Note: the PDK is modified. The flow below ran on ASAP7 with modified .lib files, in which the cells' delays, pin capacitances and power were randomly rescaled. The results are therefore not those of the original ASAP7. The other PDK files (.lef, .gds, wire RC) are unchanged.

===== config.mk =====
export PLATFORM = asap7
export DESIGN_NAME = mc_controller
export DESIGN_NICKNAME = d
export VERILOG_FILES = /design/src/rtl/mc_controller.sv
export SDC_FILE = /design/constraint.sdc
export NUM_CORES = 1
export LEC_CHECK = 0
export ABC_CLOCK_PERIOD_IN_PS = 500
export BC_NLDM_LIB_FILES = /design/modified/asap7sc7p5t_AO_RVT_FF_nldm_211120.lib /design/modified/asap7sc7p5t_INVBUF_RVT_FF_nldm_220122.lib /design/modified/asap7sc7p5t_OA_RVT_FF_nldm_211120.lib /design/modified/asap7sc7p5t_SIMPLE_RVT_FF_nldm_211120.lib /design/modified/asap7sc7p5t_SEQ_RVT_FF_nldm_220123.lib
export BUFFER_PORTS_ARGS = -buffer_cell BUFx4_ASAP7_75t_R
export CAP_MARGIN = 40
export CORE_MARGIN = 0.75
export CORE_UTILIZATION = 35
export CORNER = BC
export DETAILED_ROUTE_END_ITERATION = 8
export PLACE_DENSITY = 0.59
export SYNTH_ARGS = -nofsm -noshare
export SYNTH_HDL_FRONTEND = slang
export SYNTH_SLANG_ARGS = --single-unit

===== constraint.sdc =====
# times in ps, capacitances in fF
create_clock -name clk -period 500 [get_ports clk]
set_input_delay 75 -clock clk [delete_from_list [all_inputs] [get_ports clk]]
set_output_delay 75 -clock clk [all_outputs]
set_load 1 [all_outputs]

===== src/rtl/mc_controller.sv =====
// Multicycle RISC-V control unit: Moore FSM sequencing fetch, decode,
// execute, memory and writeback, with optional memory ready handshake,
// illegal-instruction trapping and a retired-instruction counter.
module mc_controller #(
  parameter bit          MEM_HANDSHAKE = 1'b1,
  parameter bit          TRAP_ILLEGAL  = 1'b1,
  parameter int unsigned CNT_W         = 32
) (
  input  logic             clk,
  input  logic             reset,
  input  logic [6:0]       op,
  input  logic [2:0]       funct3,
  input  logic             Zero,
  input  logic             MemReady,
  output logic             PCWrite,
  output logic             AdrSrc,
  output logic             IRWrite,
  output logic             MemWrite,
  output logic             MemReq,
  output logic             RegWrite,
  output logic [1:0]       ResultSrc,
  output logic [1:0]       ALUSrcA,
  output logic [1:0]       ALUSrcB,
  output logic [1:0]       ALUOp,
  output logic [2:0]       ImmSrc,
  output logic             IllegalInstr,
  output logic [3:0]       State,
  output logic [CNT_W-1:0] InstRet
);

  localparam logic [6:0] OP_LOAD   = 7'b0000011;
  localparam logic [6:0] OP_STORE  = 7'b0100011;
  localparam logic [6:0] OP_RTYPE  = 7'b0110011;
  localparam logic [6:0] OP_ITYPE  = 7'b0010011;
  localparam logic [6:0] OP_BRANCH = 7'b1100011;
  localparam logic [6:0] OP_JAL    = 7'b1101111;
  localparam logic [6:0] OP_JALR   = 7'b1100111;
  localparam logic [6:0] OP_LUI    = 7'b0110111;
  localparam logic [6:0] OP_AUIPC  = 7'b0010111;

  typedef enum logic [3:0] {
    S_FETCH    = 4'd0,
    S_DECODE   = 4'd1,
    S_MEMADR   = 4'd2,
    S_MEMREAD  = 4'd3,
    S_MEMWB    = 4'd4,
    S_MEMWRITE = 4'd5,
    S_EXECR    = 4'd6,
    S_EXECI    = 4'd7,
    S_ALUWB    = 4'd8,
    S_BRANCH   = 4'd9,
    S_JAL      = 4'd10,
    S_JALRADR  = 4'd11,
    S_JALR     = 4'd12,
    S_LUI      = 4'd13,
    S_AUIPC    = 4'd14,
    S_ILLEGAL  = 4'd15
  } state_t;

  state_t           state_q, state_d;
  logic             illegal_q, illegal_d;
  logic [CNT_W-1:0] instret_q, instret_d;

  logic mem_rdy;
  logic retire;
  logic decode_bad;
  logic pc_we, ir_we, mem_we, mem_req, reg_we;

  assign mem_rdy = MEM_HANDSHAKE ? MemReady : 1'b1;

  // State register, sticky illegal flag and retirement counter
  always_ff @(posedge clk) begin
    if (reset) begin
      state_q   <= S_FETCH;
      illegal_q <= 1'b0;
      instret_q <= '0;
    end else begin
      state_q   <= state_d;
      illegal_q <= illegal_d;
      instret_q <= instret_d;
    end
  end

  // Next state and Moore control outputs; MemReady/Zero only steer FETCH,
  // the memory states and BRANCH
  always_comb begin
    state_d    = state_q;
    illegal_d  = illegal_q;
    retire     = 1'b0;
    decode_bad = 1'b0;
    pc_we      = 1'b0;
    ir_we      = 1'b0;
    mem_we     = 1'b0;
    mem_req    = 1'b0;
    reg_we     = 1'b0;
    AdrSrc     = 1'b0;
    ResultSrc  = '0;
    ALUSrcA    = '0;
    ALUSrcB    = '0;
    ALUOp      = '0;
    case (state_q)
      S_FETCH: begin
        mem_req   = 1'b1;
        ALUSrcB   = 2'b10;
        ResultSrc = 2'b10;
        ir_we     = mem_rdy;
        pc_we     = mem_rdy;
        if (mem_rdy) state_d = S_DECODE;
      end
      S_DECODE: begin
        ALUSrcA = 2'b01;
        ALUSrcB = 2'b01;
        case (op)
          OP_LOAD, OP_STORE: state_d = S_MEMADR;
          OP_RTYPE:          state_d = S_EXECR;
          OP_ITYPE:          state_d = S_EXECI;
          OP_BRANCH: begin
            if (funct3 == 3'b000 || funct3 == 3'b001) state_d = S_BRANCH;
            else                                      decode_bad = 1'b1;
          end
          OP_JAL:            state_d = S_JAL;
          OP_JALR:           state_d = S_JALRADR;
          OP_LUI:            state_d = S_LUI;
          OP_AUIPC:          state_d = S_AUIPC;
          default:           decode_bad = 1'b1;
        endcase
        // Without trapping, an illegal encoding retires as a nop from DECODE
        if (decode_bad) begin
          if (TRAP_ILLEGAL) begin
            state_d   = S_ILLEGAL;
            illegal_d = 1'b1;
          end else begin
            state_d = S_FETCH;
            retire  = 1'b1;
          end
        end
      end
      S_MEMADR: begin
        ALUSrcA = 2'b10;
        ALUSrcB = 2'b01;
        state_d = (op == OP_LOAD) ? S_MEMREAD : S_MEMWRITE;
      end
      S_MEMREAD: begin
        mem_req = 1'b1;
        AdrSrc  = 1'b1;
        if (mem_rdy) state_d = S_MEMWB;
      end
      S_MEMWB: begin
        ResultSrc = 2'b01;
        reg_we    = 1'b1;
        retire    = 1'b1;
        state_d   = S_FETCH;
      end
      S_MEMWRITE: begin
        mem_req = 1'b1;
        mem_we  = 1'b1;
        AdrSrc  = 1'b1;
        if (mem_rdy) begin
          state_d = S_FETCH;
          retire  = 1'b1;
        end
      end
      S_EXECR: begin
        ALUSrcA = 2'b10;
        ALUSrcB = 2'b00;
        ALUOp   = 2'b10;
        state_d = S_ALUWB;
      end
      S_EXECI: begin
        ALUSrcA = 2'b10;
        ALUSrcB = 2'b01;
        ALUOp   = 2'b10;
        state_d = S_ALUWB;
      end
      S_ALUWB: begin
        reg_we  = 1'b1;
        retire  = 1'b1;
        state_d = S_FETCH;
      end
      S_BRANCH: begin
        ALUSrcA = 2'b10;
        ALUSrcB = 2'b00;
        ALUOp   = 2'b01;
        pc_we   = (funct3 == 3'b000) ? Zero : ~Zero;
        retire  = 1'b1;
        state_d = S_FETCH;
      end
      S_JAL, S_JALR: begin
        ALUSrcA = 2'b01;
        ALUSrcB = 2'b10;
        pc_we   = 1'b1;
        state_d = S_ALUWB;
      end
      S_JALRADR: begin
        ALUSrcA = 2'b10;
        ALUSrcB = 2'b01;
        state_d = S_JALR;
      end
      S_LUI: begin
        ALUSrcA = 2'b11;
        ALUSrcB = 2'b01;
        state_d = S_ALUWB;
      end
      S_AUIPC: begin
        ALUSrcA = 2'b01;
        ALUSrcB = 2'b01;
        state_d = S_ALUWB;
      end
      S_ILLEGAL: begin
        state_d = S_ILLEGAL;
      end
    endcase
  end

  assign instret_d = retire ? instret_q + CNT_W'(1) : instret_q;

  // Enables are forced low while reset is held, even mid-access
  assign PCWrite  = pc_we   & ~reset;
  assign IRWrite  = ir_we   & ~reset;
  assign MemWrite = mem_we  & ~reset;
  assign MemReq   = mem_req & ~reset;
  assign RegWrite = reg_we  & ~reset;

  // Immediate format follows the opcode in every state
  always_comb begin
    ImmSrc = 3'b000;
    case (op)
      OP_LOAD, OP_ITYPE, OP_JALR: ImmSrc = 3'b000;
      OP_STORE:                   ImmSrc = 3'b001;
      OP_BRANCH:                  ImmSrc = 3'b010;
      OP_JAL:                     ImmSrc = 3'b011;
      OP_LUI, OP_AUIPC:           ImmSrc = 3'b100;
      default:                    ImmSrc = 3'b000;
    endcase
  end

  assign State        = state_q;
  assign IllegalInstr = illegal_q;
  assign InstRet      = instret_q;

endmodule


===== asap7_excerpts/config.mk =====
# Excerpt of asap7/config.mk
# The design's config.mk overrides what is set with ?=.
export DONT_USE_CELLS          = *x1p*_ASAP7* *xp*_ASAP7*
export DONT_USE_CELLS          += SDF* ICG*
export MIN_ROUTING_LAYER       ?= M2
export MIN_CLK_ROUTING_LAYER   ?= M4
export MAX_ROUTING_LAYER       ?= M7

===== asap7_excerpts/tech.lef =====
# Excerpt of asap7/lef/asap7_tech_1x_201209.lef
LAYER M1
  TYPE ROUTING ;
  DIRECTION VERTICAL ;
  PITCH 0.036 ;
  WIDTH 0.018 ;
END M1
LAYER M2
  TYPE ROUTING ;
  DIRECTION HORIZONTAL ;
  WIDTH 0.018 ;
  PITCH 0.045 0.036 ;
END M2
LAYER M3
  TYPE ROUTING ;
  DIRECTION VERTICAL ;
  PITCH 0.036 ;
  WIDTH 0.018 ;
END M3
LAYER M4
  TYPE ROUTING ;
  DIRECTION HORIZONTAL ;
  PITCH 0.048 ;
  WIDTH 0.024 ;
END M4
LAYER M5
  TYPE ROUTING ;
  DIRECTION VERTICAL ;
  PITCH 0.048 ;
  WIDTH 0.024 ;
END M5
LAYER M6
  TYPE ROUTING ;
  DIRECTION HORIZONTAL ;
  PITCH 0.064 ;
  WIDTH 0.032 ;
END M6
LAYER M7
  TYPE ROUTING ;
  DIRECTION VERTICAL ;
  PITCH 0.064 ;
  WIDTH 0.032 ;
  TYPE ROUTING ;
  DIRECTION VERTICAL ;
END M7
# Excerpt of asap7/lef/asap7sc7p5t_28_R_1x_220121a.lef
SITE asap7sc7p5t
  CLASS CORE ;
  SIZE 0.054 BY 0.270 ;
END asap7sc7p5t

===== asap7_excerpts/setRC.tcl =====
# Excerpt of asap7/setRC.tcl
# Resistance in kohm and capacitance in fF, per um of wire. Final timing uses extracted values instead.
set_layer_rc -layer M2 -resistance 4.62311E-02 -capacitance 1.84542E-01
set_layer_rc -layer M3 -resistance 3.63251E-02 -capacitance 1.53955E-01
set_layer_rc -layer M4 -resistance 2.03083E-02 -capacitance 1.89434E-01
set_layer_rc -layer M5 -resistance 1.93005E-02 -capacitance 1.71593E-01
set_layer_rc -layer M6 -resistance 1.18619E-02 -capacitance 1.76146E-01
set_layer_rc -layer M7 -resistance 1.25311E-02 -capacitance 1.47030E-01
set_wire_rc -signal -resistance 3.23151E-02 -capacitance 1.73323E-01
set_wire_rc -clock -resistance 5.13971E-02 -capacitance 1.44549E-01

===== asap7_excerpts/modified/cells.lib =====
/* modified .lib: these are not the original PDK's values */
/* Excerpt of the modified library that the flow read. Cells: for some kinds of gate, the type with
   the most total area after synthesis of run 1. Some cells of the worst setup path after synthesis
   of run 1 are included. Delay tables are given for some arcs of that path, cut to the rows and
   columns near its slews and loads. Where several tables fit an arc's edges, the slowest sets its
   delay; tables that set no delay on this path are left out. Further tables are examples, with
   their first few index points only. All files have the units and conditions of the first. Other
   cells, attributes and tables are omitted. */
/* /design/modified/asap7sc7p5t_AO_RVT_FF_nldm_211120.lib (modified) */
library (asap7sc7p5t_AO_RVT_FF_nldm_211120) {
  delay_model : table_lookup;
  capacitive_load_unit (1,ff);
  leakage_power_unit : "1pW";
  time_unit : "1ps";
  voltage_unit : "1V";
  nom_voltage : 0.77;
  lu_table_template (delay_template_7x7_x1) {
    variable_1 : input_net_transition;
    variable_2 : total_output_net_capacitance;
  }
  cell (AO21x1_ASAP7_75t_R) {
    area : 0.08748;
    leakage_power () {
      value : 77.9143;
    }
    pin (Y) {
      direction : output;
      function : "(A1 * A2) + (B)";
    }
    pin (A1) {
      direction : input;
      capacitance : 0.558007;
    }
    pin (A2) {
      direction : input;
      capacitance : 0.570756;
    }
    pin (B) {
      direction : input;
      capacitance : 0.571017;
    }
  }
  cell (AO22x1_ASAP7_75t_R) {
    area : 0.13122;
    pin (Y) {
      direction : output;
      function : "(A1 * A2) + (B1 * B2)";
      timing () {
        related_pin : "A2";
        timing_sense : positive_unate;
        timing_type : combinational;
        when : "(A1 * !B1 * B2)";
        cell_fall (delay_template_7x7_x1) {
          index_1 ("5, 10");
          index_2 ("0.72, 1.44");
          values ( \
            "12.5324, 14.1985", \
            "13.3285, 14.9987" \
          );
        }
      }
    }
    pin (A1) {
      direction : input;
      capacitance : 0.373609;
    }
    pin (A2) {
      direction : input;
      capacitance : 0.405984;
    }
    pin (B1) {
      direction : input;
      capacitance : 0.395537;
    }
    pin (B2) {
      direction : input;
      capacitance : 0.419516;
    }
  }
}
/* /design/modified/asap7sc7p5t_INVBUF_RVT_FF_nldm_220122.lib (modified) */
library (asap7sc7p5t_INVBUF_RVT_FF_nldm_211120) {
  lu_table_template (delay_template_7x7_x1) {
    variable_1 : input_net_transition;
    variable_2 : total_output_net_capacitance;
  }
  power_lut_template (power_template_7x7_x1) {
    variable_1 : input_transition_time;
    variable_2 : total_output_net_capacitance;
  }
  cell (BUFx2_ASAP7_75t_R) {
    area : 0.0729;
    leakage_power () {
      value : 156.561;
    }
    pin (Y) {
      direction : output;
      function : "A";
      timing () {
        related_pin : "A";
        timing_sense : positive_unate;
        timing_type : combinational;
        cell_rise (delay_template_7x7_x1) {
          index_1 ("10, 20, 40, 80");
          index_2 ("2.88, 5.76, 11.52");
          values ( \
            "12.3446, 15.3813, 21.1226", \
            "14.3561, 17.3851, 23.1257", \
            "17.1562, 20.1951, 25.9904", \
            "20.7951, 23.9051, 29.6575" \
          );
        }
      }
      internal_power () {
        related_pin : "A";
        rise_power (power_template_7x7_x1) {
          index_1 ("5, 10");
          index_2 ("1.44, 2.88");
          values ( \
            "0.177993, 0.186115", \
            "0.172665, 0.179738" \
          );
        }
      }
    }
    pin (A) {
      direction : input;
      capacitance : 0.519338;
    }
  }
  cell (INVx1_ASAP7_75t_R) {
    area : 0.04374;
    leakage_power () {
      value : 35.5517;
    }
    pin (Y) {
      direction : output;
      function : "!A";
      timing () {
        related_pin : "A";
        timing_sense : negative_unate;
        timing_type : combinational;
        cell_rise (delay_template_7x7_x1) {
          index_1 ("5, 10, 20");
          index_2 ("0.72, 1.44");
          values ( \
            "6.43508, 8.88193", \
            "8.26634, 10.9655", \
            "10.8579, 14.4433" \
          );
        }
      }
    }
    pin (A) {
      direction : input;
      capacitance : 0.560647;
    }
  }
}
/* /design/modified/asap7sc7p5t_OA_RVT_FF_nldm_211120.lib (modified) */
library (asap7sc7p5t_OA_RVT_FF_nldm_211120) {
  lu_table_template (delay_template_7x7_x1) {
    variable_1 : input_net_transition;
    variable_2 : total_output_net_capacitance;
  }
  cell (OA22x2_ASAP7_75t_R) {
    area : 0.1458;
    pin (Y) {
      direction : output;
      function : "(A1 * B1) + (A1 * B2) + (A2 * B1) + (A2 * B2)";
      timing () {
        related_pin : "B2";
        timing_sense : positive_unate;
        timing_type : combinational;
        when : "(A1 * A2 * !B1)";
        cell_fall (delay_template_7x7_x1) {
          index_1 ("5, 10, 20");
          index_2 ("1.44, 2.88");
          values ( \
            "25.0507, 28.3851", \
            "26.9051, 30.2482", \
            "31.1316, 34.4552" \
          );
        }
      }
    }
    pin (A1) {
      direction : input;
      capacitance : 0.452002;
    }
    pin (A2) {
      direction : input;
      capacitance : 0.480697;
    }
    pin (B1) {
      direction : input;
      capacitance : 0.41677;
    }
    pin (B2) {
      direction : input;
      capacitance : 0.457472;
    }
  }
  cell (OAI21x1_ASAP7_75t_R) {
    area : 0.11664;
    leakage_power () {
      value : 76.9227;
    }
    pin (Y) {
      direction : output;
      function : "(!A1 * !A2) + (!B)";
    }
    pin (A1) {
      direction : input;
      capacitance : 0.917015;
    }
    pin (A2) {
      direction : input;
      capacitance : 0.798401;
    }
    pin (B) {
      direction : input;
      capacitance : 1.02038;
    }
  }
}
/* /design/modified/asap7sc7p5t_SIMPLE_RVT_FF_nldm_211120.lib (modified) */
library (asap7sc7p5t_SIMPLE_RVT_FF_nldm_250407) {
  lu_table_template (delay_template_7x7) {
    variable_1 : input_net_transition;
    variable_2 : total_output_net_capacitance;
  }
  power_lut_template (power_template_7x7) {
    variable_1 : input_transition_time;
    variable_2 : total_output_net_capacitance;
  }
  cell (AND2x2_ASAP7_75t_R) {
    area : 0.08748;
    pin (Y) {
      direction : output;
      function : "(A * B)";
      timing () {
        related_pin : "B";
        timing_sense : positive_unate;
        timing_type : combinational;
        cell_fall (delay_template_7x7) {
          index_1 ("5, 10");
          index_2 ("1.44, 2.88");
          values ( \
            "12.3972, 14.3936", \
            "13.8586, 15.8553" \
          );
        }
      }
    }
    pin (A) {
      direction : input;
      capacitance : 0.407179;
    }
    pin (B) {
      direction : input;
      capacitance : 0.415448;
    }
  }
  cell (AND3x1_ASAP7_75t_R) {
    area : 0.08748;
    cell_leakage_power : 65.7719;
    leakage_power () {
      value : 65.7719;
    }
    pin (Y) {
      direction : output;
      function : "(A * B * C)";
    }
    pin (A) {
      direction : input;
      capacitance : 0.470392;
    }
    pin (B) {
      direction : input;
      capacitance : 0.440962;
    }
    pin (C) {
      direction : input;
      capacitance : 0.4647;
    }
  }
  cell (NAND2x1_ASAP7_75t_R) {
    area : 0.08748;
    cell_leakage_power : 118.297;
    leakage_power () {
      value : 118.297;
    }
    pin (Y) {
      direction : output;
      function : "(!A) + (!B)";
      timing () {
        related_pin : "A";
        timing_sense : negative_unate;
        timing_type : combinational;
        cell_rise (delay_template_7x7) {
          index_1 ("5, 10");
          index_2 ("0.72, 1.44, 2.88");
          values ( \
            "6.97945, 8.78148, 12.2844", \
            "8.45458, 10.2674, 13.7941" \
          );
        }
      }
    }
    pin (A) {
      direction : input;
      capacitance : 0.712127;
    }
    pin (B) {
      direction : input;
      capacitance : 0.713163;
    }
  }
  cell (NOR2x1_ASAP7_75t_R) {
    area : 0.08748;
    cell_leakage_power : 59.6348;
    leakage_power () {
      value : 59.6348;
    }
    pin (Y) {
      direction : output;
      function : "(!A * !B)";
      timing () {
        related_pin : "A";
        timing_sense : negative_unate;
        timing_type : combinational;
        cell_fall (delay_template_7x7) {
          index_1 ("5, 10, 20");
          index_2 ("0.72, 1.44");
          values ( \
            "8.29018, 10.4136", \
            "10.0848, 12.2292", \
            "12.8145, 15.5328" \
          );
        }
      }
      internal_power () {
        related_pin : "B";
        rise_power (power_template_7x7) {
          index_1 ("5, 10");
          index_2 ("0.72, 1.44");
          values ( \
            "0.850854, 0.870518", \
            "0.828992, 0.845299" \
          );
        }
      }
    }
    pin (A) {
      direction : input;
      capacitance : 1.07855;
    }
    pin (B) {
      direction : input;
      capacitance : 1.09315;
    }
  }
  cell (OR2x2_ASAP7_75t_R) {
    area : 0.08748;
    pin (Y) {
      direction : output;
      function : "(A) + (B)";
      timing () {
        related_pin : "B";
        timing_sense : positive_unate;
        timing_type : combinational;
        cell_fall (delay_template_7x7) {
          index_1 ("10, 20");
          index_2 ("1.44, 2.88");
          values ( \
            "18.9558, 21.579", \
            "22.197, 24.8056" \
          );
        }
      }
    }
    pin (A) {
      direction : input;
      capacitance : 0.390401;
    }
    pin (B) {
      direction : input;
      capacitance : 0.388989;
    }
  }
  cell (OR3x1_ASAP7_75t_R) {
    area : 0.08748;
    cell_leakage_power : 98.289;
    leakage_power () {
      value : 98.289;
    }
    pin (Y) {
      direction : output;
      function : "(A) + (B) + (C)";
    }
    pin (A) {
      direction : input;
      capacitance : 0.444513;
    }
    pin (B) {
      direction : input;
      capacitance : 0.416967;
    }
    pin (C) {
      direction : input;
      capacitance : 0.439462;
    }
  }
  cell (XNOR2x2_ASAP7_75t_R) {
    area : 0.16038;
    cell_leakage_power : 143.559;
    leakage_power () {
      value : 143.559;
    }
    pin (Y) {
      direction : output;
      function : "(A * B) + (!A * !B)";
      timing () {
        related_pin : "A";
        timing_sense : non_unate;
        timing_type : combinational;
        cell_rise (delay_template_7x7) {
          index_1 ("5, 10");
          index_2 ("1.44, 2.88, 5.76");
          values ( \
            "15.7588, 17.4821, 20.5759", \
            "16.6369, 18.3643, 21.455" \
          );
        }
      }
    }
    pin (A) {
      direction : input;
      capacitance : 0.844147;
    }
    pin (B) {
      direction : input;
      capacitance : 0.791185;
    }
  }
}
/* /design/modified/asap7sc7p5t_SEQ_RVT_FF_nldm_220123.lib (modified) */
library (asap7sc7p5t_SEQ_RVT_FF_nldm_220123) {
  lu_table_template (delay_template_7x7) {
    variable_1 : input_net_transition;
    variable_2 : total_output_net_capacitance;
  }
  power_lut_template (passive_power_template_7x1) {
    variable_1 : input_transition_time;
  }
  cell (DFFHQNx1_ASAP7_75t_R) {
    area : 0.2916;
    leakage_power () {
      value : 134.121;
    }
    pin (QN) {
      direction : output;
      function : "IQN";
      timing () {
        related_pin : "CLK";
        timing_sense : non_unate;
        timing_type : rising_edge;
        cell_rise (delay_template_7x7) {
          index_1 ("5, 10");
          index_2 ("1.44, 2.88, 5.76, 11.52");
          values ( \
            "34.861, 39.9809, 48.5505, 63.5513", \
            "36.3021, 41.4279, 50.0167, 65.0299" \
          );
        }
      }
    }
    pin (CLK) {
      direction : input;
      capacitance : 0.381067;
      internal_power () {
        when : "(!D * !QN)";
        fall_power (passive_power_template_7x1) {
          index_1 ("5, 10");
          values ( \
            "0.737237, 0.731286" \
          );
        }
      }
    }
    pin (D) {
      direction : input;
      capacitance : 0.453585;
    }
    ff (IQN,IQNN) {
      clocked_on : "CLK";
      next_state : "!D";
    }
  }
}

(results with the modified .lib)
# Yosys cells after proc, flatten, opt, wreduce, memory -nomap -nowiden
# Index checks and enable logic that the tools add are counted.
# totals
register_bits,37
input_bits,14
output_inout_bits,54
word_cells,85
# op_classes
addsub,1
eq_ne,30
muxes,25
bitwise,7
n_reduce_logical,19
# ops
operator,count
case mux 4 bit (9 select lines),1
"adder 32 x 1 -> 32 bit, second input constant",1
"== test 4 bit, second input constant",8
case mux 4 bit (8 select lines),1
"== test 7 x 6 -> 1 bit, second input constant",3
"== test 7 bit, second input constant",3
2-to-1 mux 4 bit,5
"== test 4 x 3 -> 1 bit, second input constant",4
"== test 7 x 5 -> 1 bit, second input constant",2
case mux 2 bit (2 select lines),3
case mux 3 bit (4 select lines),1
OR reduction 2 bit,6
OR reduction 6 bit,2
"!= test 10 x 6 -> 1 bit, second input constant",1
2-to-1 mux 1 bit,9
OR reduction 3 bit,3
"== test 4 x 2 -> 1 bit, second input constant",2
OR reduction 8 bit,1
"== test 7 x 2 -> 1 bit, second input constant",1
"!= test 2 bit, second input constant",3
case mux 2 bit (3 select lines),1
bitwise AND 1 bit,5
AND reduction 5 bit,1
OR reduction 5 bit,1
12 further kinds,14

# Logic depth before layout (Yosys ltp)
# Gate-level depths: netlist of run 1.
# logic_depth
depth_word,7
mapped_depth,8
depth_no_buf,5

# Worst setup path after synthesis of run 1
# OpenSTA, ideal clock, no wires.
# synth_timing
path_type,register -> output
startpoint,"register state_q[2], in the netlist State[2]"
endpoint,output PCWrite
arrival_ps,142.8
setup_slack_ps,282.2
path_stages_with_launch,7
cell_sequence,DFFHQNx1 BUFx2 NOR2x1 OR2x2 OA22x2 AO22x1 AND2x2
# synth_via
elab_chain_len,4
# synth_rtl
element,line,source
from (decl),60,"state_t state_q, state_d;"
from (signal assigned),78,state_q <= state_d;
== test 4 bit,101,case (state_q)
OR reduction 2 bit,--,
case mux 1 bit (3 select lines) *,101,
bitwise AND 1 bit *,218,assign PCWrite = pc_we & ~reset;
to (decl),15,"output logic PCWrite,"
# Every way passes the cells marked *; elsewhere a longest branch is shown, timed or not.

# Final worst setup path of run 1
# layout_timing
startpoint,"register state_q[1], in the netlist State[1]"
endpoint,output PCWrite
# The elaborated chain is that of the path after synthesis.

# The excerpt's cells in the synthesized netlist of run 1
# synth_cell_usage
cell_type,count,area_um2
DFFHQNx1,37,10.789
NOR2x1,30,2.624
BUFx2,30,2.187
OR3x1,24,2.100
AND3x1,23,2.012
INVx1,44,1.925
AO21x1,21,1.837
AND2x2,16,1.400
OR2x2,14,1.225
OAI21x1,10,1.166
XNOR2x2,5,0.802
NAND2x1,8,0.700
OA22x2,1,0.146
AO22x1,1,0.131
other types (19),92,11.620
all cells,356,40.664

# Slew, load and delay along the worst setup path after synthesis of run 1
# OpenSTA, ideal clock, no wires.
# synth_launch
path_type,register -> output
launch_clk_at_ps,0.0
# synth_arcs
cell_type,pins,edge_in_out,input_slew_ps,load_cap_fF,cell_delay_ps,out_arrival_ps
DFFHQNx1,CLK -> QN,rise -> rise,0.0,4.01,41.9,41.9
BUFx2,A -> Y,rise -> rise,30.3,6.16,19.2,61.1
NOR2x1,A -> Y,rise -> fall,16.0,1.40,14.1,75.2
OR2x2,B -> Y,fall -> fall,15.7,0.89,19.8,95.0
OA22x2,B2 -> Y,fall -> fall,7.9,0.41,23.7,118.7
AO22x1,A2 -> Y,fall -> fall,8.2,0.42,12.3,131.1
AND2x2,B -> Y,fall -> fall,4.8,1.00,11.7,142.8
# synth_capture
arrival_ps,142.8
required_time_ps,425.0
setup_slack_ps,282.2

(results with the modified .lib)
==> run metrics, run 1 <==
drt first-iter violations=61; routed vias=3360; hold path cells=1; simple-gate area share of the yosys netlist=0.3937; RR Endpoint=InstRet[29]$_SDFFE_PP0P_; CTS Root Cell=BUFx4; clk buf depth=2; CP arrival=239 ps; crit end category=output port; Chip Height=12.28 um; yosys warns=1; CP Max Fanout=20; routability congestion estimate=0.5182; reg2reg path depth=5; fin worst setup slack=about 190 ps; VDD IR max=2.328 mV; # Post-CTS Setup Buffers=0; PD cells=~8600 mW/mm2; clk sink count=37; adder-cell share of the synthesized area=0; Syn Area/Cell=0.1142 um2; # setup viols final=0; fin crit period=314.1 ps; GR Util All Layers=0.07066; global route total overflow=0; DR pass1 iterations=4; Synth area leaders=DFFHQNx1 (27%), NOR2x1 (6.5%), BUFx2 (5.4%); Die Area=~150 um2; total internal power=roughly 0.27 mW; post-synth top area share=0.2653; sequential share of power=0.387; DRC violation count after routing=0; status=finished, final reports clean; post-detail-place hpwl=639.7 um; XOR/XNOR Fraction of Synth Area=0.02761; Post-Route WL=873 um; power share of the combinational group=0.480; Core Region=113.2 um2; I/O Buffers=67; ys flop type=DFFHQNx1; worst hold slack=about 36 ps; min-delay src=InstRet[30]$_SDFFE_PP0P_; vias in the first global route=3135; Starting Density=0.3594; RR Startpoint=State[3]$_SDFFE_PP0P_; antenna-violating nets left=0; share of post-route cells with drive strength above 1=0.3467; Max-slew headroom=0.5630; most frequently used cell type in the post-synthesis netlist=INVx1; Clk pwr share=0.133; leading area contributor after synthesis=DFFHQNx1; IO Count=68; first-pass GRT wire length=1.420 mm; P_leak=between 30 and 40 nW; Synth async-reset ratio=0; most common library cells after synthesis=INVx1 (44), DFFHQNx1 (37), BUFx2 (30), NOR2x1 (30), OR3x1 (24); Period Utilization, post-route=0.6281; hold_buf cts=0; pre-CTS setup slack=204.2 ps; Hold Crit Endpoint=InstRet[30]$_SDFFE_PP0P_; Hold Fails Final Rpt=0; required time worst endpoint=425 ps; achievable frequency=3.184 GHz; Fin Setup TNS=0 ps; Tightest Pin Transition=139.8 ps; Synth cell types=33; H-tree Lvls=2; RSZ-0062 raised after global routing=no; Compound-Gate Fraction of Synth Area=0.2058; largest net degree at the start of global routing=31; final setup skew=2.106 ps; post-layout power=0.4116 mW; max_cap viols=0; Finished Core Util=0.4251; Final nets=413; Post-Syn Instances=356; syn nets=370; net switching power=between 0.1 and 0.15 mW; final slew viol count=0; CP Launch Type=flip-flop; Yosys reg bits=37; Layout area overhead=18.28%; # rows=39; Die X=12.28 um; WL per Instance=1.834 um; post_cts resized=0; clock slew at reported path FFs=11 ps; sequential cell area fraction in the yosys report=0.2653; Inserted Clock Buffers=5; Switching Share=0.3378; r2r setup slk=between 200 and 300 ps; synthesized area=40.66 um2; worst hold path type=reg -> reg; Crit Path Category=reg -> out; TritonCTS clock tree=built; main combinational cell family by area after synthesis=simple AND/OR/NAND/NOR gates; # diodes=0; worst skew pair latency=30 ps; vias per std cell=7.059
## final cells by class
cell class / instances / area, um2
inverters: 46 / 2.041
repair buffers: 67 / 6.838
well taps: 78 / 2.274
multi-input cells: 242 / 25.50
flip-flops and latches: 37 / 10.79
clock buffers: 6 / 0.6561
fillers: 598 / 65.06
## per-stage QoR
| stage | cell area (um2) | cells |
|---|---|---|
| finish | 48.10 | 476 |
| CTS | 48.10 | 476 |
| global route | 48.10 | 476 |
| detailed placement | 47.44 | 470 |
| floorplan | 40.66 | 356 |
| global placement | 47.44 | 470 |
## layout by cell type (no fill, tap or decap), types with 6 or more instances in the layout
| master | synthesis | final |
|---|---|---|
| AO21x1 | 21 | 21 |
| OR3x1 | 24 | 24 |
| AND3x1 | 23 | 23 |
| BUFx4 | 0 | 72 |
| OA211x2 | 8 | 8 |
| NOR2x1 | 30 | 30 |
| OR4x1 | 14 | 14 |
| AND2x2 | 16 | 16 |
| OA21x2 | 7 | 7 |
| INVx1 | 44 | 44 |
| AND5x1 | 14 | 14 |
| AND4x1 | 6 | 6 |
| OR2x2 | 14 | 14 |
| OAI21x1 | 10 | 10 |
| DFFHQNx1 | 37 | 37 |
| OR5x1 | 12 | 12 |
| NAND2x1 | 8 | 8 |
## state kept, by name (all words and copies together), names as in the netlist
signal        count
InstRet          32
State             4
IllegalInstr      1
## worst max-delay path: stages, from the launching register on
cell and delay, ps:
DFFHQNx1 67, INVx1 50, OR2x2 28, OA22x2 25, AO22x1 13, AND2x2 12
BUFx4 14
## kinds of logic (layout without fill, tap and decap cells)
family / after synthesis / count (layout)
DFF: 37 / 37
xor gates and xnor gates: 7 / 7
and+or+nand+nor: 167 / 167
buffers and inverters: 77 / 119
AOI/OAI and AO/OA: 68 / 68
## how the worst max path moves through the flow
stage | cells after the start | slack, ps | startpoint | endpoint
after floorplan | 6 | 282 | State[2]$_SDFFE_PP0P_ | PCWrite
after global placement | 4 | 205 | reset | MemWrite
after detailed placement | 4 | 204 | reset | MemWrite
after CTS | 6 | 186 | State[1]$_SDFFE_PP0P_ | PCWrite
after global routing | 6 | 177 | State[1]$_SDFFE_PP0P_ | PCWrite
final | 6 | 186 | State[1]$_SDFFE_PP0P_ | PCWrite
## power groups by stage
stage / sequential (mW) / clock [mW] / combinational [mW]
CTS: 0.159 / 0.0563 / 0.199
floorplan: 0.140 / 0 / 0.167
global route: 0.161 / 0.0587 / 0.208
finish: 0.159 / 0.0548 / 0.198
global placement: 0.163 / 0 / 0.198
detailed placement: 0.162 / 0 / 0.198
## metal layers
| layer | track usage | wire length [um] | share of wire |
|---|---|---|---|
| M4 | 0.02261 | 73 | 0.084 |
| M3 | 0.1336 | 404 | 0.46 |
| M2 | 0.1701 | 369 | 0.42 |
| M7 | 0 | 0 | 0 |
| M6 | 0 | 0 | 0 |
| M5 | 0.01928 | 26 | 0.030 |
(Power assumes the default switching activity.)
==> run 2, diff against run 1 <==
ABC_AREA = 1   (was not set)
ABC_CLOCK_PERIOD_IN_PS = 300   (was 500)
clock period = 300 ps   (was 500 ps; I/O delays follow)
(results with the modified .lib)
==> run 2 against run 1 <==
Compared with the run above: register-to-register slack worse by 170 ps; cell count is 7.4% higher; highest routed layer unchanged; combinational power is 45% higher; clock power grew 77%; core utilization increased by 1.5 points; clock skew shrank 0.17 ps.
==> run metrics, run 2 <==
status=finished, final reports clean (unchanged); vias per std cell=6.063 (was 7.059); Synth async-reset ratio=0 (unchanged); XOR/XNOR Fraction of Synth Area=0.01575 (was 0.02761); fin worst setup slack=57.61 ps (was 185.9 ps); VDD IR max=3.295 mV (was 2.328 mV); Post-Syn Instances=370 (was 356); design area=49.82 um2 (was 48.10 um2); # diodes=0 (unchanged); routed vias=3098 (was 3360); worst hold slack=30.91 ps (was 36.33 ps); post-synth top area share=0.2649 (was 0.2653); PD cells=12360 mW/mm2 (was 8557 mW/mm2); sequential share of power=0.376 (was 0.387); vias in the first global route=3006 (was 3135); commonest non-fill, non-tap cell in the layout=BUFx4 (unchanged); worst hold path type=reg -> reg (unchanged); crit end category=output port (unchanged); leading area contributor after synthesis=DFFHQNx1 (unchanged); Die Area=151.0 um2 (was 150.7 um2); Final nets=447 (was 413); Syn Area/Cell=0.1101 um2 (was 0.1142 um2); sequential cell area fraction in the yosys report=0.2649 (was 0.2653); main combinational cell family by area after synthesis=simple AND/OR/NAND/NOR gates (unchanged); required time worst endpoint=255 ps (was 425 ps); final non-filler cell total=511 (was 476); Starting Density=0.3600 (was 0.3594); Finished Core Util=0.4403 (was 0.4251); CTS Root Cell=BUFx4 (unchanged); routed length on M4=68 um (was 73 um); syn nets=384 (was 370); most common library cells after synthesis=INVx1 (67), NAND2x1 (42), DFFHQNx1 (37), AND3x1 (33), NOR2x1 (33) (was INVx1 (44), DFFHQNx1 (37), BUFx2 (30), NOR2x1 (30), OR3x1 (24)); first-pass GRT wire length=1.344 mm (was 1.420 mm); max reg flops=32 (unchanged); Inserted Clock Buffers=5 (unchanged); Period Utilization, post-route=0.8080; total internal power=0.3929 mW (was 0.2725 mW); Core Region=113.2 um2 (unchanged); Placed Area=49.06 um2 (was 47.44 um2); WL per Instance=1.575 um (was 1.834 um); Hold Fails Final Rpt=0 (unchanged); Fin Setup TNS=0 ps (unchanged); CP Max Fanout=6 (was 20); pre-CTS setup slack=88.87 ps (was 204.2 ps); hold_buf cts=0 (unchanged); TritonCTS clock tree=built (unchanged); # setup viols final=0 (unchanged); CP Launch Type=flip-flop (unchanged); adder-cell share of the synthesized area=0 (unchanged); Chip Height=12.29 um (was 12.28 um); synthesized area=40.74 um2 (was 40.66 um2); final setup skew=1.938 ps (was 2.106 ps); global route total overflow=0 (unchanged); yosys warns=1 (unchanged); antenna-violating nets left=0 (unchanged); Yosys reg bits=37 (unchanged); Layout area overhead=22.30% (was 18.28%); hold path cells=1 (unchanged); DR pass1 iterations=4 (unchanged); simple-gate area share of the yosys netlist=0.3737 (was 0.3937); routability congestion estimate=0.5338 (was 0.5182); P_leak=39.08 nW (was 36.67 nW); clk buf depth=2 (unchanged); Crit Path Category=reg -> out (unchanged); Clk pwr share=0.157 (was 0.133); M2 wire length=368 um (was 369 um); Synth cell types=30 (was 33); post-layout power=0.6160 mW (was 0.4116 mW); DRC violation count after routing=0 (unchanged); wire length on M3=346 um (was 404 um); Synth area leaders=DFFHQNx1 (26%), NAND2x1 (9.0%), AOI21x1 (8.3%) (was DFFHQNx1 (27%), NOR2x1 (6.5%), BUFx2 (5.4%)); max_cap viols=0 (unchanged); achievable frequency=~4.1 GHz; Die X=12.29 um (was 12.28 um); # Post-CTS Setup Buffers=0 (unchanged); largest net degree at the start of global routing=26 (was 31); GR Util All Layers=0.06713 (was 0.07066); final slew viol count=0 (unchanged); reg2reg path depth=10 (was 5); CP arrival=197 ps (was 239 ps); placed insts=504 (was 470); post-detail-place hpwl=658.2 um (was 639.7 um); Switching Share=0.3621 (was 0.3378); I/O Buffers=67 (unchanged); H-tree Lvls=2 (unchanged); Compound-Gate Fraction of Synth Area=0.2323 (was 0.2058); # rows=39 (unchanged); most frequently used cell type in the post-synthesis netlist=INVx1 (unchanged); post_cts resized=0 (unchanged); most frequent cells in the layout=BUFx4 (72), INVx1 (67), NAND2x1 (42), DFFHQNx1 (37) (was BUFx4 (72), INVx1 (44), DFFHQNx1 (37), NOR2x1 (30), OR3x1 (24)); ys flop type=DFFHQNx1 (unchanged); net switching power=0.2230 mW (was 0.1390 mW); drt first-iter violations=24 (was 61); clk sink count=37 (unchanged); Tightest Pin Transition=66.90 ps (was 139.8 ps); clock slew at reported path FFs=11 ps (about the same); Max-slew headroom=0.7909 (was 0.5630); RSZ-0062 raised after global routing=no (unchanged); fin crit period=roughly 240 ps; power share of the combinational group=0.467 (was 0.480); Post-Route WL=805 um (was 873 um); IO Count=68 (unchanged); share of post-route cells with drive strength above 1=0.2910 (was 0.3467); worst skew pair latency=29 ps (was 30 ps)
==> run 2: changes by cell type after synthesis, moves of 12 or more <==
cell,before,now
INVx1,44,67
NAND2x1,8,42
OR3x1,24,3
AOI21x1,4,29
OR5x1,12,0
AND5x1,14,0
BUFx2,30,12
OR4x1,14,2
==> run 2: cells by family (layout without fill, tap and decap cells) <==
kind of cell,Yosys count,count (layout)
AO/OA/AOI/OAI,81,81
AND/OR/NAND/NOR,158,158
flip-flops,37,37
XOR/XNOR,4,4
buffers and inverters,90,153
==> run 2: power groups by stage <==
stage	combinational [mW]	clock (mW)	sequential, mW
after floorplan	0.207	0	0.235
after global placement	0.289	0	0.237
after detailed placement	0.288	0	0.237
after CTS	0.290	0.0988	0.232
after global routing	0.303	0.104	0.233
final	0.288	0.0969	0.231
==> run 2: area by class of cell <==
type | count | area, um2
flip-flops and latches | 37 | 10.79
multi-input cells | 243 | 25.33
inverters | 78 | 3.747
well taps | 78 | 2.274
clock buffers | 7 | 0.7582
repair buffers | 68 | 6.926
fillers | 616 | 63.34
==> run 2: path summary, 6_finish.rpt <==
| kind | from | end | slack (ps) |
|---|---|---|---|
| max reg2reg | State[0]$_SDFFE_PP0P_ | InstRet[22]$_SDFFE_PP0P_ | 97 |
| min | IllegalInstr$_SDFFE_PP0P_ | IllegalInstr$_SDFFE_PP0P_ | 31 |
| min reg2reg | IllegalInstr$_SDFFE_PP0P_ | IllegalInstr$_SDFFE_PP0P_ | 31 |
| max | State[0]$_SDFFE_PP0P_ | ALUSrcB[0] | 58 |
==> run 2: worst max-delay path, cell delays in order, from the launching register on <==
cell      delay (ps)
DFFHQNx1          55
INVx6             10
NAND2x2           11
INVx1             16
AND2x2            21
AO21x1            13
AO21x1            11
OR2x2             17
BUFx4             13
==> run 2: routing by layer <==
layer	global-route usage	part of all wire	up-vias
M7	0	0	-
M4	0.02341	0.084	30
M5	0.01708	0.027	0
M6	0	0	0
M3	0.1169	0.43	154
M1	-	-	1296
M2	0.1727	0.46	1618
==> run 3, diff against run 2 <==
ABC_CLOCK_PERIOD_IN_PS = 230   (was 300)
clock period = 230 ps   (was 300 ps; I/O delays follow)
(results with the modified .lib)
==> run 3 against run 2 <==
Compared with the run above: combinational power is 32% higher; critical path depth is 1 lower; clock-buffer cell count is 1 lower; core utilization is 0.21 points higher; clock skew is 0.065 ps lower; sequential power is 29% higher; die area stayed put; critical endpoint unchanged; largest cell class unchanged.
==> run metrics, run 3 (synthesis results as in run 2) <==
status=finished, final reports clean (unchanged); Layout area overhead=22.87% (was 22.30%); Chip Height=12.29 um (unchanged); commonest non-fill, non-tap cell in the layout=BUFx4 (unchanged); CP arrival=186 ps (was 197 ps); total internal power=0.5124 mW (was 0.3929 mW); net switching power=0.2991 mW (was 0.2230 mW); PD cells=16210 mW/mm2 (was 12360 mW/mm2); area of the multi-input gates=25.33 um2 (unchanged); worst skew pair latency=30 ps (was 29 ps); TritonCTS clock tree=built (unchanged); Period Utilization, post-route=0.9586; achievable frequency=4.535 GHz; DRC violation count after routing=0 (unchanged); CP Launch Type=flip-flop (unchanged); max_cap viols=0 (unchanged); sequential share of power=0.368 (was 0.376); VDD IR max=4.363 mV (was 3.295 mV); Switching Share=0.3686 (was 0.3621); Inserted Clock Buffers=5 (unchanged); Hold Fails Final Rpt=0 (unchanged); share of post-route cells with drive strength above 1=0.2982 (was 0.2910); required time worst endpoint=196 ps (was 255 ps); Crit Path Category=reg -> out (unchanged); Placed Area=49.24 um2 (was 49.06 um2); post-detail-place hpwl=670.4 um (was 658.2 um); clk buf depth=2 (unchanged); Core Region=113.2 um2 (unchanged); design area=50.05 um2 (was 49.82 um2); Max-slew headroom=0.7664 (was 0.7909); CP Max Fanout=5 (was 6); most frequent cells in the layout=BUFx4 (72), INVx1 (66), NAND2x1 (42), DFFHQNx1 (37) (was BUFx4 (72), INVx1 (67), NAND2x1 (42), DFFHQNx1 (37)); antenna-violating nets left=0 (unchanged); I/O Buffers=67 (unchanged); vias in the first global route=2948 (was 3006); CTS Root Cell=BUFx4 (unchanged); register area=10.79 um2 (unchanged); Final nets=449 (was 447); worst hold slack=30.42 ps (was 30.91 ps); clock slew at reported path FFs=11 ps (about the same); WL per Instance=1.607 um (was 1.575 um); Fin Setup TNS=0 ps (unchanged); Starting Density=0.3600 (unchanged); final setup skew=1.872 ps (was 1.938 ps); power share of the combinational group=0.469 (was 0.467); clk sink count=37 (unchanged); # Post-CTS Setup Buffers=0 (unchanged); fin crit period=~220 ps; max reg flops=32 (unchanged); vias per std cell=6.037 (was 6.063); P_leak=39.36 nW (was 39.08 nW); crit end category=output port (unchanged); drt first-iter violations=33 (was 24); routability congestion estimate=0.5197 (was 0.5338); Die X=12.29 um (unchanged); routed vias=3103 (was 3098); Fill cells=652 (was 616); Clk pwr share=0.163 (was 0.157); Tightest Pin Transition=74.74 ps (was 66.90 ps); final slew viol count=0 (unchanged); # setup viols final=0 (unchanged); # diodes=0 (unchanged); worst hold path type=in -> reg (was reg -> reg); Finished Core Util=0.4423 (was 0.4403); IO Count=68 (unchanged); largest net degree at the start of global routing=25 (was 26); # rows=39 (unchanged); Post-Route WL=826 um (was 805 um); H-tree Lvls=2 (unchanged); DR pass1 iterations=3 (was 4); Die Area=151.0 um2 (unchanged); global route total overflow=0 (unchanged); first-pass GRT wire length=1.378 mm (was 1.344 mm); RSZ-0062 raised after global routing=no (unchanged); GR Util All Layers=0.06984 (was 0.06713)
[run 3: cell count changes in the layout (fill, tap and decap cells not counted), sizes merged]
cell,before,now
INV,78,80
BUF,75,76
[run 3: final timing paths]
| kind | from | to | slack (ps) | cells after the start |
|---|---|---|---|---|
| max | State[1]$_SDFFE_PP0P_ | ALUSrcB[0] | 10 | 7 |
| max reg2reg | State[2]$_SDFFE_PP0P_ | InstRet[22]$_SDFFE_PP0P_ | 31 | 10 |
| min | op[5] | State[0]$_SDFFE_PP0P_ | 30 | 5 |
| min reg2reg | IllegalInstr$_SDFFE_PP0P_ | IllegalInstr$_SDFFE_PP0P_ | 31 | 1 |
[run 3: final cells by class]
cell class	instances	area share
multi-input cells	243	0.5060
well taps	78	0.04544
clock buffers	6	0.01311
clock inverters	2	0.002913
repair buffers	70	0.1419
inverters	78	0.07515
flip-flops and latches	37	0.2156
[run 3: stage by stage]
stage	cells	power, mW	worst slack [ps]
final	514	0.8115	9.511
after global routing	514	0.8436	3.216
after CTS	514	0.8172	5.687
after detailed placement	506	0.6871	26.68
after global placement	506	0.6876	31.47
after floorplan	370	0.5769	36.44
[run 3: per-layer routing]
metal	vias to the layer above	wire length, um	GRT usage	part of all wire
M1	1301	-	-	-
M2	1633	365	0.1747	0.44
M3	139	368	0.1244	0.45
M4	30	68	0.02421	0.082
M5	0	23	0.01983	0.028
M6	0	0	0	0
M7	-	0	0	0
[run 3: power groups by stage]
stage | clock [mW] | combinational, mW | sequential (mW)
2_1_floorplan | 0 | 0.270 | 0.307
3_3_place_gp | 0 | 0.383 | 0.305
3_5_place_dp | 0 | 0.381 | 0.306
4_1_cts | 0.135 | 0.384 | 0.298
5_1_grt | 0.142 | 0.402 | 0.299
6_report | 0.133 | 0.381 | 0.298
[run 3: what timing repair did]
action | 4_1_cts | 5_1_grt
hold buffers | 0 | 0
resized for setup | 0 | 1
setup endpoints to repair | 0 | 1
[run 3: worst max-delay path, cell delays in order (launching register included)]
cell,delay [ps]
DFFHQNx1,47
NAND2x2,18
INVx1,16
AND2x2,20
AO21x1,13
AO21x1,11
OR2x2,16
BUFx4,13
